`src/rtl/tl_pkg.sv`:
```
// Shared TileLink constants, fragmenter widths and the fragmenter FSM state type.
package tl_pkg;

    localparam int TL_RS = 4;   // source-ID width
    localparam int TL_AW = 16;  // byte-address width

    // Largest lg2 transfer size accepted (64 B = 16 beats of 4 B).
    localparam logic [3:0] MAX_SIZE = 4'd6;

    // A-channel opcodes
    localparam logic [2:0] OP_PUT_FULL    = 3'd0;
    localparam logic [2:0] OP_PUT_PARTIAL = 3'd1;
    localparam logic [2:0] OP_ARITH       = 3'd2;
    localparam logic [2:0] OP_LOGICAL     = 3'd3;
    localparam logic [2:0] OP_GET         = 3'd4;

    // D-channel opcodes
    localparam logic [2:0] OP_ACCESS_ACK      = 3'd0;
    localparam logic [2:0] OP_ACCESS_ACK_DATA = 3'd1;

    typedef enum logic [2:0] {
        IDLE,
        PASS,
        GET_ISSUE,
        PUT_FWD,
        DRAIN
    } frag_state_e;

    function automatic logic is_put(input logic [2:0] op);
        return (op == OP_PUT_FULL) || (op == OP_PUT_PARTIAL);
    endfunction

    function automatic logic is_atomic(input logic [2:0] op);
        return (op == OP_ARITH) || (op == OP_LOGICAL);
    endfunction

endpackage

```
`src/rtl/tl_beat_counter.sv`:
```
// Beat counter for a fragmented burst, plus the N = 2^(size-2) beat-count decode.
module tl_beat_counter
    import tl_pkg::*;
(
    input  logic       clk,
    input  logic       rst_n,
    input  logic       clear_i,
    input  logic       inc_i,
    input  logic [3:0] size_i,
    output logic [4:0] count_o,
    output logic [4:0] n_o
);

    logic [4:0] count_q, count_d;

    // Number of 4-byte beats for the latched burst size.
    always_comb begin
        // NOTE: assign a default before any condition so every path drives the output and no latch is inferred.
        n_o = 5'd1;
        if ((size_i > 4'd2) && (size_i <= MAX_SIZE)) begin
            n_o = 5'd1 << (size_i - 4'd2);
        end
    end

    // Next count: clear wins over increment.
    always_comb begin
        count_d = count_q;
        if (clear_i) begin
            count_d = '0;
        end else if (inc_i) begin
            count_d = count_q + 5'd1;
        end
    end

    // Count register.
    always_ff @(posedge clk or negedge rst_n) begin
        // NOTE: sequential state uses non-blocking <= so every flop samples pre-edge values.
        if (!rst_n) begin
            count_q <= '0;
        end else begin
            count_q <= count_d;
        end
    end

    assign count_o = count_q;

endmodule

```
`src/rtl/tl_fragmenter.sv`:
```
// TL-UH to single-beat TL-UL fragmenter: splits Get/Put bursts into 4-byte
// beats for a downstream SRAM slave and collapses the responses back.
module tl_fragmenter
    import tl_pkg::*;
(
    input  logic             frag_clock_i,
    input  logic             frag_reset_ni,

    input  logic [2:0]       up_a_opcode,
    input  logic [2:0]       up_a_param,
    input  logic [3:0]       up_a_size,
    input  logic [TL_RS-1:0] up_a_source,
    input  logic [TL_AW-1:0] up_a_address,
    input  logic [3:0]       up_a_mask,
    input  logic [31:0]      up_a_data,
    input  logic             up_a_corrupt,
    input  logic             up_a_valid,
    output logic             up_a_ready,

    output logic [2:0]       up_d_opcode,
    output logic [1:0]       up_d_param,
    output logic [3:0]       up_d_size,
    output logic [TL_RS-1:0] up_d_source,
    output logic             up_d_denied,
    output logic [31:0]      up_d_data,
    output logic             up_d_corrupt,
    output logic             up_d_valid,
    input  logic             up_d_ready,

    output logic [2:0]       dn_a_opcode,
    output logic [2:0]       dn_a_param,
    output logic [3:0]       dn_a_size,
    output logic [TL_RS-1:0] dn_a_source,
    output logic [TL_AW-1:0] dn_a_address,
    output logic [3:0]       dn_a_mask,
    output logic [31:0]      dn_a_data,
    output logic             dn_a_corrupt,
    output logic             dn_a_valid,
    input  logic             dn_a_ready,

    input  logic [2:0]       dn_d_opcode,
    input  logic [1:0]       dn_d_param,
    input  logic [3:0]       dn_d_size,
    input  logic [TL_RS-1:0] dn_d_source,
    input  logic             dn_d_denied,
    input  logic [31:0]      dn_d_data,
    input  logic             dn_d_corrupt,
    input  logic             dn_d_valid,
    output logic             dn_d_ready,

    output logic             proto_err_o
);

    frag_state_e      state_q, state_d;
    logic [TL_RS-1:0] src_q, src_d;
    logic [3:0]       size_q, size_d;
    logic [TL_AW-1:0] base_q, base_d;
    logic             is_put_q, is_put_d;
    logic             denied_q, denied_d;
    logic             proto_err_q, proto_err_d;

    logic             issue_inc, ack_inc, cnt_clear;
    logic [4:0]       issued_cnt, acked_cnt, issued_n, acked_n;
    logic             issue_last, ack_last, in_burst;
    logic [TL_AW-1:0] burst_addr;

    assign cnt_clear  = (state_q == IDLE);
    assign issue_last = (issued_cnt == (issued_n - 5'd1));
    assign ack_last   = (acked_cnt == (acked_n - 5'd1));
    assign in_burst   = (state_q == GET_ISSUE) || (state_q == PUT_FWD) || (state_q == DRAIN);
    // Modulo-2^TL_AW beat address; base low bits are already zero.
    assign burst_addr = base_q + {{(TL_AW-7){1'b0}}, issued_cnt, 2'b00};

    tl_beat_counter u_issued (
        .clk     (frag_clock_i),
        .rst_n   (frag_reset_ni),
        .clear_i (cnt_clear),
        .inc_i   (issue_inc),
        .size_i  (size_q),
        .count_o (issued_cnt),
        .n_o     (issued_n)
    );

    tl_beat_counter u_acked (
        .clk     (frag_clock_i),
        .rst_n   (frag_reset_ni),
        .clear_i (cnt_clear),
        .inc_i   (ack_inc),
        .size_i  (size_q),
        .count_o (acked_cnt),
        .n_o     (acked_n)
    );

    // Next-state, channel steering and handshake decode.
    always_comb begin
        state_d     = state_q;
        src_d       = src_q;
        size_d      = size_q;
        base_d      = base_q;
        is_put_d    = is_put_q;
        denied_d    = denied_q;
        proto_err_d = proto_err_q;
        issue_inc   = 1'b0;
        ack_inc     = 1'b0;

        up_a_ready   = 1'b0;
        dn_a_valid   = 1'b0;
        dn_a_opcode  = up_a_opcode;
        dn_a_param   = up_a_param;
        dn_a_size    = up_a_size;
        dn_a_source  = up_a_source;
        dn_a_address = up_a_address;
        dn_a_mask    = up_a_mask;
        dn_a_data    = up_a_data;
        dn_a_corrupt = up_a_corrupt;

        up_d_valid   = 1'b0;
        up_d_opcode  = dn_d_opcode;
        up_d_param   = dn_d_param;
        up_d_size    = dn_d_size;
        up_d_source  = dn_d_source;
        up_d_denied  = dn_d_denied;
        up_d_data    = dn_d_data;
        up_d_corrupt = dn_d_corrupt;
        dn_d_ready   = 1'b0;

        case (state_q)
            IDLE: begin
                denied_d = 1'b0;
                if (up_a_valid) begin
                    if (up_a_size > MAX_SIZE) begin
                        // Oversized request: swallow it and flag the error.
                        up_a_ready  = 1'b1;
                        proto_err_d = 1'b1;
                    end else if (up_a_size <= 4'd2) begin
                        // Single-beat request of any opcode goes straight through.
                        dn_a_valid = 1'b1;
                        up_a_ready = dn_a_ready;
                        if (dn_a_ready) begin
                            state_d = PASS;
                        end
                    end else if (up_a_opcode == OP_GET) begin
                        up_a_ready = 1'b1;
                        src_d      = up_a_source;
                        size_d     = up_a_size;
                        base_d     = {up_a_address[TL_AW-1:2], 2'b00};
                        is_put_d   = 1'b0;
                        state_d    = GET_ISSUE;
                    end else if (is_put(up_a_opcode)) begin
                        // First Put beat stays on the bus and is forwarded from PUT_FWD.
                        src_d    = up_a_source;
                        size_d   = up_a_size;
                        base_d   = {up_a_address[TL_AW-1:2], 2'b00};
                        is_put_d = 1'b1;
                        state_d  = PUT_FWD;
                    end else begin
                        // Multi-beat atomics cannot be split into independent beats.
                        up_a_ready  = 1'b1;
                        proto_err_d = 1'b1;
                    end
                end
            end

            PASS: begin
                up_d_valid = dn_d_valid;
                dn_d_ready = up_d_ready;
                if (dn_d_valid && up_d_ready) begin
                    state_d = IDLE;
                end
            end

            GET_ISSUE: begin
                dn_a_valid   = 1'b1;
                dn_a_opcode  = OP_GET;
                dn_a_param   = 3'd0;
                dn_a_size    = 4'd2;
                dn_a_source  = src_q;
                dn_a_address = burst_addr;
                dn_a_mask    = 4'hF;
                dn_a_data    = 32'd0;
                dn_a_corrupt = 1'b0;
                issue_inc    = dn_a_ready;
                if (dn_a_ready && issue_last) begin
                    state_d = DRAIN;
                end
            end

            PUT_FWD: begin
                dn_a_valid   = up_a_valid;
                dn_a_size    = 4'd2;
                dn_a_source  = src_q;
                dn_a_address = burst_addr;
                up_a_ready   = dn_a_ready;
                issue_inc    = up_a_valid && dn_a_ready;
                if (issue_inc && issue_last) begin
                    state_d = DRAIN;
                end
            end

            DRAIN: begin
                dn_a_valid = 1'b0;
            end

            default: begin
                state_d = IDLE;
            end
        endcase

        // Burst responses are counted in every burst state, even while still issuing.
        if (in_burst) begin
            up_d_size   = size_q;
            up_d_source = src_q;
            if (!is_put_q) begin
                up_d_opcode = OP_ACCESS_ACK_DATA;
                up_d_valid  = dn_d_valid;
                dn_d_ready  = up_d_ready;
            end else if (!ack_last) begin
                // Intermediate Put acks are absorbed; remember any denial.
                dn_d_ready = 1'b1;
                if (dn_d_valid) begin
                    denied_d = denied_q | dn_d_denied;
                end
            end else begin
                up_d_opcode = OP_ACCESS_ACK;
                up_d_denied = dn_d_denied | denied_q;
                up_d_valid  = dn_d_valid;
                dn_d_ready  = up_d_ready;
            end
            ack_inc = dn_d_valid && dn_d_ready;
            if (ack_inc && ack_last) begin
                state_d = IDLE;
            end
        end

        // Handshake outputs stay low for as long as reset is held.
        if (!frag_reset_ni) begin
            up_a_ready = 1'b0;
            up_d_valid = 1'b0;
            dn_a_valid = 1'b0;
            dn_d_ready = 1'b0;
        end
    end

    // State, burst latches and sticky error flag.
    always_ff @(posedge frag_clock_i or negedge frag_reset_ni) begin
        if (!frag_reset_ni) begin
            state_q     <= IDLE;
            src_q       <= '0;
            size_q      <= '0;
            base_q      <= '0;
            is_put_q    <= 1'b0;
            denied_q    <= 1'b0;
            proto_err_q <= 1'b0;
        end else begin
            state_q     <= state_d;
            src_q       <= src_d;
            size_q      <= size_d;
            base_q      <= base_d;
            is_put_q    <= is_put_d;
            denied_q    <= denied_d;
            proto_err_q <= proto_err_d;
        end
    end

    assign proto_err_o = proto_err_q;

endmodule

```
`config.mk`:
```
export PLATFORM = asap7
export DESIGN_NAME = tl_fragmenter
export DESIGN_NICKNAME = d
export VERILOG_FILES = /design/src/rtl/tl_pkg.sv /design/src/rtl/tl_beat_counter.sv /design/src/rtl/tl_fragmenter.sv
export SDC_FILE = /design/constraint.sdc
export NUM_CORES = 1
export LEC_CHECK = 0
export BUFFER_PORTS_ARGS = -buffer_cell BUFx2_ASAP7_75t_R
export CAP_MARGIN = 20
export CORE_ASPECT_RATIO = 1.4
export CORE_MARGIN = 1.2
export CORE_UTILIZATION = 49
export CORNER = TC
export CTS_CLUSTER_DIAMETER = 40
export DETAILED_ROUTE_END_ITERATION = 12
export PLACE_DENSITY = 0.95
export SETUP_SLACK_MARGIN = 15.0
export SYNTH_ARGS = -nofsm -noshare
export SYNTH_HDL_FRONTEND = slang
export SYNTH_SLANG_ARGS = --single-unit
```
`constraint.sdc`:
```
# times in ps, capacitances in fF
create_clock -name frag_clock_i -period 1590 [get_ports frag_clock_i]
set_input_delay 318 -clock frag_clock_i [delete_from_list [all_inputs] [get_ports frag_clock_i]]
set_output_delay 318 -clock frag_clock_i [all_outputs]
set_load 2 [all_outputs]
```
==> run summary, run 1 <==
CTS H-tree depth -> 2
Post CTS Setup Buffer Count -> 0
CP startpoint kind -> register
Count of cell types in the netlist -> 38
DRC Markers -> 0
Worst path cell trace -> OR2x2, MAJx2, MAJx2, FAx1, INVx1, MAJx2, OR5x1, OR5x1, XOR2x2, AO21x1, BUFx2
CP max stage cell -> DFFASRHQNx1
Count of buffers from port buffering -> 168
Crit path from -> u_issued.count_o[0]$_DFFE_PN0P_
Full die area -> 156 um^2
CTS tree -> done
Mapped Cells -> 408
Area growth from synthesis to layout -> 26.2%
Routed via count -> 4313
Hold WC Path Type -> reg -> reg
Vias per std cell -> 6.64
Register bit total from synthesis -> 38
Tot GR Track Use -> 0.100
Synth Warn # -> 1
Final min period -> 855 ps
Pin count of the biggest net entering global routing -> 43
Hold_buf cts -> 0
Layout cell share with drive strength beyond 1 -> 0.530
DRT Pass-1 Iters -> 4
IR drop worst, VDD -> 0.00129 V
Yosys top cell area share -> 0.291
CP dominant cell by count -> MAJx2
CTS Buf Count -> 5
Nets -> 686
Placed Instances -> 642
RSZ-0062 raised after global routing -> false
Share of synthesized flip-flops with an asynchronous set or reset -> 1.00
Final hold violations -> 0
Maximum clock rate -> 1170 MHz
Arr. time, crit path -> 537 ps
Total detailed-routing wirelength -> 1300 um
Setup Crit Path Kind -> reg -> out
Top Metal Used -> M6
WL M3 -> 651 um
Dominant cells by area after synthesis -> DFFASRHQNx1, AND2x2, BUFx2
Area of the multi-input gates -> 29.6 um^2
Synth top cells by count -> AND2x2, BUFx2, AO21x1
Overflow after GRT -> 0
Global-route wire length before repair -> 2050 um
Sequential-to-total area share from yosys stat -> 0.291
Clock-pin slew on the worst setup and hold paths -> 22 ps
Routed M2 length -> 378 um
Critical path required time -> 1272 ps
Post-DP HPWL -> 1080 um
Crit path capture type -> primary output
# rows -> 43
Final worst-path cycle share -> 0.538
Fin Setup TNS -> 0 ps
Worst Tran Pin Value -> 231 ps
M4 routed WL -> 180 um
# setup viols final -> 0
Worst skew pair latency -> 56 ps
Launch point of the worst hold path -> denied_q$_DFF_PN0_
Storage cell area -> 14.4 um^2
Clock Skew -> 2.94 ps
Synth Flop Type -> DFFASRHQNx1
Hold Path Depth -> 1
Top-count cell post-synth -> AND2x2
GP Congestion -> 0.572
R2R Path Start -> state_q[2]$_DFF_PN0_
Pwr/cell area -> 3690 mW/mm^2
Syn Area/Cell -> 0.121 um^2
R2R Setup Slk -> 1168 ps
Mapped cell area -> 49.5 um^2
Reg2reg path depth -> 7
Final count of pins violating max slew -> 0
Width of the chip -> 10.9 um
Iteration-0 DRC Markers -> 53
DR WL/cell -> 2.00 um
Post-route insts no fill -> 650
CP Max Fanout -> 8
Slew headroom -> 0.278
Die Y -> 14.3 um
Max-cap violations -> 0
Vias in the first global route -> 4206
Root buffer cell -> BUFx4
Reg-to-reg endpoint -> is_put_q$_DFFE_PN0P_
Post_cts resized -> 0
Initial Util -> 0.506
Clock buffer depth -> 2
N_diodes -> 0
CP peak stage delay -> 90 ps
Filler instances -> 499
Post-synth top area cell -> DFFASRHQNx1
Io pins -> 239
Core Area -> 97.8 um^2
P_leak -> 46.6 nW
Antenna viol nets, final -> 0
Outcome -> finished clean
CP endpoint -> dn_a_address[15]
Sinks on Clock Net -> 38
[metrics by stage]
| step | power, mW | area [um^2] | worst slack (ps) | utilization | hold WS, ps |
|---|---|---|---|---|---|
| floorplan | 0.179 | 51.1 | 821 | - | 55.0 |
| global placement | 0.208 | 61.5 | 769 | 0.628 | 57.0 |
| detailed placement | 0.210 | 61.5 | 764 | 0.628 | 56.7 |
| CTS | 0.231 | 62.4 | 737 | 0.638 | 56.2 |
| global route | 0.239 | 62.4 | 724 | 0.638 | 56.7 |
| finish | 0.230 | 62.4 | 735 | 0.638 | 55.8 |
[worst max-delay path, delay by kind of cell (launching register included)]
family / cells / cell delay [ps]
and+or+nand+nor: 3 / 165
adders and majority gates: 4 / 128
DFF: 1 / 90
buffers and inverters: 2 / 41
xor gates and xnor gates: 1 / 36
AOI/OAI and AO/OA: 1 / 19
[report_power, final]
group          total (mW)  switching [mW]  internal [mW]  leakage, nW
logic               0.152          0.0740         0.0777         38.8
registers          0.0580          0.0186         0.0394         6.53
clock network      0.0204         0.00943         0.0110         1.21
[cells in the final DEF, fill, tap and decap left out, types with 3 or more instances in the layout]
| cell | instances |
|---|---|
| XOR2x2 | 8 |
| OR5x1 | 4 |
| BUFx2 | 169 |
| INVx1 | 17 |
| OR3x1 | 15 |
| OR2x2 | 9 |
| MAJx2 | 3 |
| AND3x1 | 21 |
| DFFASRHQNx1 | 38 |
| XNOR2x2 | 5 |
| NAND2x1 | 30 |
| OA21x2 | 25 |
| OAI21x1 | 14 |
| FAx1 | 3 |
| TIEHIx1 | 38 |
| AOI21x1 | 8 |
| BUFx4 | 5 |
| AND2x2 | 61 |
| OA211x2 | 3 |
| AO21x1 | 41 |
| OR4x1 | 6 |
| NOR2x1 | 15 |
[routing by layer]
metal,GRT usage,vias to the layer above
M6,0.00161,0
M4,0.0456,161
M7,0,-
M3,0.218,378
M1,-,1600
M5,0.0375,8
M2,0.182,2166
[cell families (layout without fill, tap and decap cells)]
family / after synthesis / in the layout / synth area share
and+or+nand+nor: 169 / 169 / 0.312
AOI/OAI and AO/OA: 100 / 100 / 0.213
buffers and inverters: 78 / 197 / 0.109
DFF: 38 / 38 / 0.291
xor gates and xnor gates: 16 / 16 / 0.0528
adders and majority gates: 6 / 6 / 0.0203
other: 1 / 38 / 0.000884
[worst min path at each step]
| stage | endpoint | slack (ps) |
|---|---|---|
| detailed placement | denied_q$_DFF_PN0_ | 57 |
| global placement | denied_q$_DFF_PN0_ | 57 |
| global route | denied_q$_DFF_PN0_ | 57 |
| CTS | denied_q$_DFF_PN0_ | 56 |
| finish | denied_q$_DFF_PN0_ | 56 |
| floorplan | denied_q$_DFF_PN0_ | 55 |
[cell type report]
class	count	area share
Timing Repair Buffer	170	0.199
Inverter	19	0.0138
Tie cell	38	0.0266
Sequential cell	38	0.231
Tap cell	86	0.0402
Clock buffer	8	0.0154
Multi-Input combinational cell	291	0.474
[flip-flops by register name, indices dropped and copies added, names as in the netlist]
signal / count
proto_err_o: 1
state_q: 3
u_acked.count_o: 5
base_q: 14
is_put_q: 1
u_issued.count_o: 5
size_q: 4
src_q: 4
denied_q: 1
Power figures use the tool's default switching activity.
==> run 2: changes to the inputs <==
--- a/config.mk
+++ b/config.mk
@@ -5,15 +5,16 @@
 export SDC_FILE = /design/constraint.sdc
 export NUM_CORES = 1
 export LEC_CHECK = 0
+export ABC_AREA = 1
 export BUFFER_PORTS_ARGS = -buffer_cell BUFx2_ASAP7_75t_R
 export CAP_MARGIN = 20
 export CORE_ASPECT_RATIO = 1.4
 export CORE_MARGIN = 1.2
-export CORE_UTILIZATION = 49
+export CORE_UTILIZATION = 41
 export CORNER = TC
 export CTS_CLUSTER_DIAMETER = 40
 export DETAILED_ROUTE_END_ITERATION = 12
-export PLACE_DENSITY = 0.95
+export PLACE_DENSITY = 0.87
 export SETUP_SLACK_MARGIN = 15.0
 export SYNTH_ARGS = -nofsm -noshare
 export SYNTH_HDL_FRONTEND = slang
==> constraint.sdc (replaced) <==
# times in ps, capacitances in fF
create_clock -name frag_clock_i -period 700 [get_ports frag_clock_i]
set_input_delay 140 -clock frag_clock_i [delete_from_list [all_inputs] [get_ports frag_clock_i]]
set_output_delay 140 -clock frag_clock_i [all_outputs]
set_load 2 [all_outputs]
==> run summary, run 2 <==
Total Power -> 491 uW (was 230 uW)
Total detailed-routing wirelength -> 1350 um (was 1300 um)
Pin count of the biggest net entering global routing -> 45 (was 43)
Area of the multi-input gates -> 29.1 um^2 (was 29.6 um^2)
Post-synth top area cell -> DFFASRHQNx1 (unchanged)
Area growth from synthesis to layout -> 27.8% (was 26.2%)
Synth top cells by count -> AO21x1, AND2x2, NOR2x1 (was AND2x2, BUFx2, AO21x1)
R2R Path Start -> state_q[2]$_DFF_PN0_ (unchanged)
Top-count cell post-synth -> AO21x1 (was AND2x2)
Overflow after GRT -> 0 (unchanged)
Io pins -> 239 (unchanged)
Crit path capture type -> primary output (unchanged)
DRT Pass-1 Iters -> 4 (unchanged)
DRC Markers -> 0 (unchanged)
Finished Core Util -> 0.544 (was 0.638)
Fin Setup TNS -> 0 ps (unchanged)
Critical path required time -> 560 ps (was 1272 ps)
Nets -> 720 (was 686)
Biggest register -> base_q (unchanged)
Hold_buf cts -> 0 (unchanged)
# setup viols final -> 0 (unchanged)
Setup Crit Path Kind -> reg -> out (unchanged)
# rows -> 47 (was 43)
N_diodes -> 0 (unchanged)
Layout cell share with drive strength beyond 1 -> 0.462 (was 0.530)
Clock-pin slew on the worst setup and hold paths -> 25 ps (was 22 ps)
Width of the chip -> 11.7 um (was 10.9 um)
Final worst-path cycle share -> 0.894
Core Area -> 117 um^2 (was 97.8 um^2)
RSZ-0062 raised after global routing -> false (unchanged)
Initial Util -> 0.426 (was 0.506)
P_leak -> 45.8 nW (was 46.6 nW)
Hold Path Depth -> 1 (unchanged)
Full die area -> 181 um^2 (was 156 um^2)
Slew headroom -> 0.282 (was 0.278)
Worst path cell trace -> NOR2x1, INVx1, OA21x2, OA22x2, FAx1, AO21x1, NAND2x1, NOR2x1, NAND2x1, NOR2x1, AND2x2, NAND2x1, XOR2x1, AO21x1, BUFx2 (was OR2x2, MAJx2, MAJx2, FAx1, INVx1, MAJx2, OR5x1, OR5x1, XOR2x2, AO21x1, BUFx2)
Launch point of the worst hold path -> u_acked.count_o[4]$_DFFE_PN0P_ (was denied_q$_DFF_PN0_)
Clock Skew -> 3.41 ps (was 2.94 ps)
Final WS setup -> 74.0 ps (was 735 ps)
Worst skew pair latency -> 56 ps (about the same)
Routed M2 length -> 426 um (was 378 um)
Dominant cells by area after synthesis -> DFFASRHQNx1, AO21x1, AND2x2 (was DFFASRHQNx1, AND2x2, BUFx2)
Hold endpoint -> u_acked.count_o[4]$_DFFE_PN0P_ (was denied_q$_DFF_PN0_)
Sequential-to-total area share from yosys stat -> 0.289 (was 0.291)
Mapped Cells -> 435 (was 408)
Synth Flop Type -> DFFASRHQNx1 (unchanged)
Max reg flops -> 14 (unchanged)
Pwr/cell area -> 7700 mW/mm^2 (was 3690 mW/mm^2)
M4 routed WL -> 166 um (was 180 um)
Count of cell types in the netlist -> 33 (was 38)
CP startpoint kind -> register (unchanged)
Final hold violations -> 0 (unchanged)
CP max stage cell -> DFFASRHQNx1 (unchanged)
Iteration-0 DRC Markers -> 97 (was 53)
WL M3 -> 639 um (was 651 um)
Outcome -> finished clean (unchanged)
Post-DP HPWL -> 1120 um (was 1080 um)
CTS tree -> done (unchanged)
GP Congestion -> 0.596 (was 0.572)
Synth Warn # -> 1 (unchanged)
Routed via count -> 4354 (was 4313)
Share of synthesized flip-flops with an asynchronous set or reset -> 1.00 (unchanged)
CP peak stage delay -> 73 ps (was 90 ps)
CTS Buf Count -> 5 (unchanged)
Worst Tran Pin Value -> 230 ps (was 231 ps)
Most frequent cells in the layout -> BUFx2, AO21x1, AND2x2 (was BUFx2, AND2x2, AO21x1)
DR WL/cell -> 1.95 um (was 2.00 um)
Syn Area/Cell -> 0.115 um^2 (was 0.121 um^2)
Reg2reg path depth -> 11 (was 7)
Root buffer cell -> BUFx4 (unchanged)
Tot GR Track Use -> 0.0891 (was 0.100)
Antenna viol nets, final -> 0 (unchanged)
DP Worst Slack -> 142 ps (was 764 ps)
IR drop worst, VDD -> 0.00236 V (was 0.00129 V)
Post_cts resized -> 0 (unchanged)
R2R Setup Slk -> 287 ps (was 1168 ps)
CTS H-tree depth -> 2 (unchanged)
Mapped cell area -> 49.9 um^2 (was 49.5 um^2)
Final count of pins violating max slew -> 0 (unchanged)
Sinks on Clock Net -> 38 (unchanged)
Hold Worst Slack -> 56.9 ps (was 55.8 ps)
Maximum clock rate -> 1600 MHz
CP Max Fanout -> 4 (was 8)
Arr. time, crit path -> 486 ps (was 537 ps)
Filler instances -> 630 (was 499)
Count of buffers from port buffering -> 168 (unchanged)
Register bit total from synthesis -> 38 (unchanged)
Die Y -> 15.5 um (was 14.3 um)
Hold WC Path Type -> reg -> reg (unchanged)
Vias in the first global route -> 4238 (was 4206)
Reg-to-reg endpoint -> u_issued.count_o[4]$_DFFE_PN0P_ (was is_put_q$_DFFE_PN0P_)
Post CTS Setup Buffer Count -> 0 (unchanged)
Final min period -> 626 ps
Clock buffer depth -> 2 (unchanged)
Storage cell area -> 14.4 um^2 (unchanged)
Global-route wire length before repair -> 2110 um (was 2050 um)
Commonest non-fill, non-tap cell in the layout -> BUFx2 (unchanged)
Max-cap violations -> 0 (unchanged)
Vias per std cell -> 6.29 (was 6.64)
Yosys top cell area share -> 0.289 (was 0.291)
[run 2: logic make-up after synthesis]
logic type / synth area share
adders and majority gates: 0.0123
AOI/OAI and AO/OA: 0.205
xor gates and xnor gates: 0.0421
DFF: 0.289
buffers and inverters: 0.126
and+or+nand+nor: 0.325
other: 0.000877
[run 2: critical path: cells and delay by family (launching register included)]
kind | cells | cell delay (ps)
flip-flops | 1 | 73
XOR/XNOR | 1 | 24
AND/OR/NAND/NOR | 7 | 161
buffers and inverters | 2 | 42
AO/OA/AOI/OAI | 4 | 100
adder cells (fa/ha/maj) | 1 | 26
[run 2: layer usage]
layer | up-vias | global-route usage
M7 | - | 0
M6 | 0 | 0.000717
M5 | 8 | 0.0409
M4 | 164 | 0.0377
M3 | 343 | 0.181
M2 | 2214 | 0.174
M1 | 1625 | -
[run 2: worst max-delay path by stage]
stage | slack, ps | startpoint | to | depth (start not counted)
detailed placement | 142 | base_q[2]$_DFFE_PN0P_ | dn_a_address[12] | 15
finish | 74 | base_q[2]$_DFFE_PN0P_ | dn_a_address[14] | 15
global route | 54 | base_q[2]$_DFFE_PN0P_ | dn_a_address[14] | 15
floorplan | 176 | base_q[2]$_DFFE_PN0P_ | dn_a_address[14] | 14
CTS | 75 | base_q[2]$_DFFE_PN0P_ | dn_a_address[14] | 15
global placement | 145 | base_q[2]$_DFFE_PN0P_ | dn_a_address[14] | 15
[run 2: power by group]
| part | internal [mW] | switching (mW) |
|---|---|---|
| Sequential | 0.0876 | 0.0343 |
| Clock | 0.0254 | 0.0226 |
| Combinational | 0.151 | 0.170 |
[run 2: cell type report]
class,count,area share
multi-input combinational,291,0.457
timing repair buffer,169,0.193
tie,38,0.0261
clock inverter,1,0.00114
inverter,54,0.0389
clock buffer,7,0.0144
sequential,38,0.226
tap,94,0.0430
[run 2: metrics by stage]
step	cell area (um^2)	cells
global placement	62.8	684
CTS	63.8	692
global route	63.8	692
floorplan	51.5	472
detailed placement	62.8	684
finish	63.8	692
==> run 3: changes to the inputs <==
--- a/config.mk
+++ b/config.mk
@@ -6,12 +6,13 @@
 export NUM_CORES = 1
 export LEC_CHECK = 0
 export ABC_AREA = 1
-export BUFFER_PORTS_ARGS = -buffer_cell BUFx2_ASAP7_75t_R
+export BUFFER_PORTS_ARGS = -buffer_cell BUFx4_ASAP7_75t_R
 export CAP_MARGIN = 20
 export CORE_ASPECT_RATIO = 1.4
 export CORE_MARGIN = 1.2
 export CORE_UTILIZATION = 41
 export CORNER = TC
+export CTS_BUF_LIST = BUFx16f_ASAP7_75t_R
 export CTS_CLUSTER_DIAMETER = 40
 export DETAILED_ROUTE_END_ITERATION = 12
 export PLACE_DENSITY = 0.87
==> run summary, run 3 (synthesized netlist as in run 2, its figures left out) <==
Outcome -> finished clean (unchanged)
RSZ-0062 raised after global routing -> false (unchanged)
DR WL/cell -> 2.00 um (was 1.95 um)
Count of buffers from port buffering -> 168 (unchanged)
Slew headroom -> 0.273 (was 0.282)
Filler instances -> 659 (was 630)
CP startpoint kind -> register (unchanged)
Worst path cell trace -> NOR2x1, INVx1, OA21x2, OA22x2, FAx1, AO21x1, NAND2x1, NOR2x1, NAND2x1, NOR2x1, INVx1, OA21x2, NOR3x1, AO21x1, BUFx4 (was NOR2x1, INVx1, OA21x2, OA22x2, FAx1, AO21x1, NAND2x1, NOR2x1, NAND2x1, NOR2x1, AND2x2, NAND2x1, XOR2x1, AO21x1, BUFx2)
Total detailed-routing wirelength -> 1380 um (was 1350 um)
Post-DP HPWL -> 1160 um (was 1120 um)
CTS tree -> done (unchanged)
Total Power -> 555 uW (was 491 uW)
Design area -> 69.5 um^2 (was 63.8 um^2)
Layout cell share with drive strength beyond 1 -> 0.462 (unchanged)
Global-route wire length before repair -> 2160 um (was 2110 um)
Area of the multi-input gates -> 29.1 um^2 (unchanged)
Width of the chip -> 11.7 um (unchanged)
Clock Skew -> 3.00 ps (was 3.41 ps)
CP peak stage delay -> 69 ps (was 73 ps)
Setup Crit Path Kind -> reg -> out (unchanged)
CTS H-tree depth -> 2 (unchanged)
Area growth from synthesis to layout -> 39.3% (was 27.8%)
DRT Pass-1 Iters -> 2 (was 4)
Max reg flops -> 14 (unchanged)
CP Max Fanout -> 4 (unchanged)
Nets -> 720 (unchanged)
Worst skew pair latency -> 41 ps (was 56 ps)
Worst Tran Pin Value -> 233 ps (was 230 ps)
IR drop worst, VDD -> 0.00254 V (was 0.00236 V)
Antenna viol nets, final -> 0 (unchanged)
WL M3 -> 675 um (was 639 um)
Initial Util -> 0.426 (unchanged)
Post CTS Setup Buffer Count -> 0 (unchanged)
Io pins -> 239 (unchanged)
# rows -> 47 (unchanged)
Post-route insts no fill -> 692 (unchanged)
DP Worst Slack -> 135 ps (was 142 ps)
Hold WC Path Type -> reg -> reg (unchanged)
Most frequent cells in the layout -> BUFx4, AO21x1, AND2x2 (was BUFx2, AO21x1, AND2x2)
Root buffer cell -> BUFx16f (was BUFx4)
Final count of pins violating max slew -> 0 (unchanged)
Finished Core Util -> 0.593 (was 0.544)
Routed M2 length -> 426 um (unchanged)
Fin Setup TNS -> 0 ps (unchanged)
Final WS setup -> 86.8 ps (was 74.0 ps)
Crit path capture type -> primary output (unchanged)
Max-cap violations -> 0 (unchanged)
Final min period -> 613 ps (was 626 ps)
Hold_buf cts -> 0 (unchanged)
Pin count of the biggest net entering global routing -> 46 (was 45)
Vias in the first global route -> 4213 (was 4238)
Arr. time, crit path -> 473 ps (was 486 ps)
Clock-pin slew on the worst setup and hold paths -> 11 ps (was 25 ps)
P_leak -> 56.2 nW (was 45.8 nW)
Pwr/cell area -> 7990 mW/mm^2 (was 7700 mW/mm^2)
CP max stage cell -> DFFASRHQNx1 (unchanged)
Storage cell area -> 14.4 um^2 (unchanged)
Post_cts resized -> 0 (unchanged)
Final hold violations -> 0 (unchanged)
Final worst-path cycle share -> 0.876 (was 0.894)
Vias per std cell -> 6.22 (was 6.29)
Core Area -> 117 um^2 (unchanged)
CTS Buf Count -> 5 (unchanged)
Clock buffer depth -> 2 (unchanged)
CP dominant cell by count -> NOR2x1
Maximum clock rate -> 1630 MHz (was 1600 MHz)
Tot GR Track Use -> 0.0920 (was 0.0891)
N_diodes -> 0 (unchanged)
Overflow after GRT -> 0 (unchanged)
GP Congestion -> 0.593 (was 0.596)
Die Y -> 15.5 um (unchanged)
Sinks on Clock Net -> 38 (unchanged)
Iteration-0 DRC Markers -> 82 (was 97)
DP Area -> 67.7 um^2 (was 62.8 um^2)
Full die area -> 181 um^2 (unchanged)
Critical path required time -> 560 ps (about the same)
Placed Instances -> 684 (unchanged)
M4 routed WL -> 157 um (was 166 um)
# setup viols final -> 0 (unchanged)
Commonest non-fill, non-tap cell in the layout -> BUFx4 (was BUFx2)
Hold Worst Slack -> 57.6 ps (was 56.9 ps)
DRC Markers -> 0 (unchanged)
Biggest register -> base_q (unchanged)
Routed via count -> 4307 (was 4354)
## run 3: changes by cell type in the layout (fill, tap and decap cells not counted), sizes merged
cell,delta
INV,+2
BUF,-2
## run 3: area by class of cell
cell class,instances,share of cell area
clock inverter,3,0.00357
sequential,38,0.207
clock buffer,5,0.0231
multi-input combinational,291,0.419
tie,38,0.0239
inverter,54,0.0357
timing repair buffer,169,0.248
tap,94,0.0394
## run 3: routing by layer
metal  part of all wire  vias up  GRT usage
M6                    0        0   0.000717
M2                 0.31     2180      0.171
M7                    0        -          0
M1                    -     1626          -
M4                 0.11      162     0.0433
M5                0.087        8     0.0429
M3                 0.49      331      0.190
## run 3: worst paths after layout
| kind | depth (start not counted) | slack [ps] | start | endpoint |
|---|---|---|---|---|
| min reg2reg | 1 | 58 | u_acked.count_o[4]$_DFFE_PN0P_ | u_acked.count_o[4]$_DFFE_PN0P_ |
| max in group asynchronous | 1 | 550 | frag_reset_ni | state_q[0]$_DFF_PN0_ |
| min in group asynchronous | 1 | 113 | frag_reset_ni | u_acked.count_o[1]$_DFFE_PN0P_ |
| max reg2reg | 11 | 293 | state_q[2]$_DFF_PN0_ | u_issued.count_o[4]$_DFFE_PN0P_ |
| min | 1 | 58 | u_acked.count_o[4]$_DFFE_PN0P_ | u_acked.count_o[4]$_DFFE_PN0P_ |
| max | 15 | 87 | base_q[2]$_DFFE_PN0P_ | dn_a_address[12] |
## run 3: critical path, delay by kind of cell, from the launching register on
family                   cells  cell delay, ps
buffers and inverters        3              72
flip-flops                   1              69
AO/OA/AOI/OAI                5             140
adder cells (fa/ha/maj)      1              26
AND/OR/NAND/NOR              6             124
## run 3: report_power, final
part / switching, mW / internal (mW) / total, mW
Combinational: 0.170 / 0.182 / 0.352
Sequential: 0.0343 / 0.0884 / 0.123
Clock: 0.0293 / 0.0512 / 0.0806
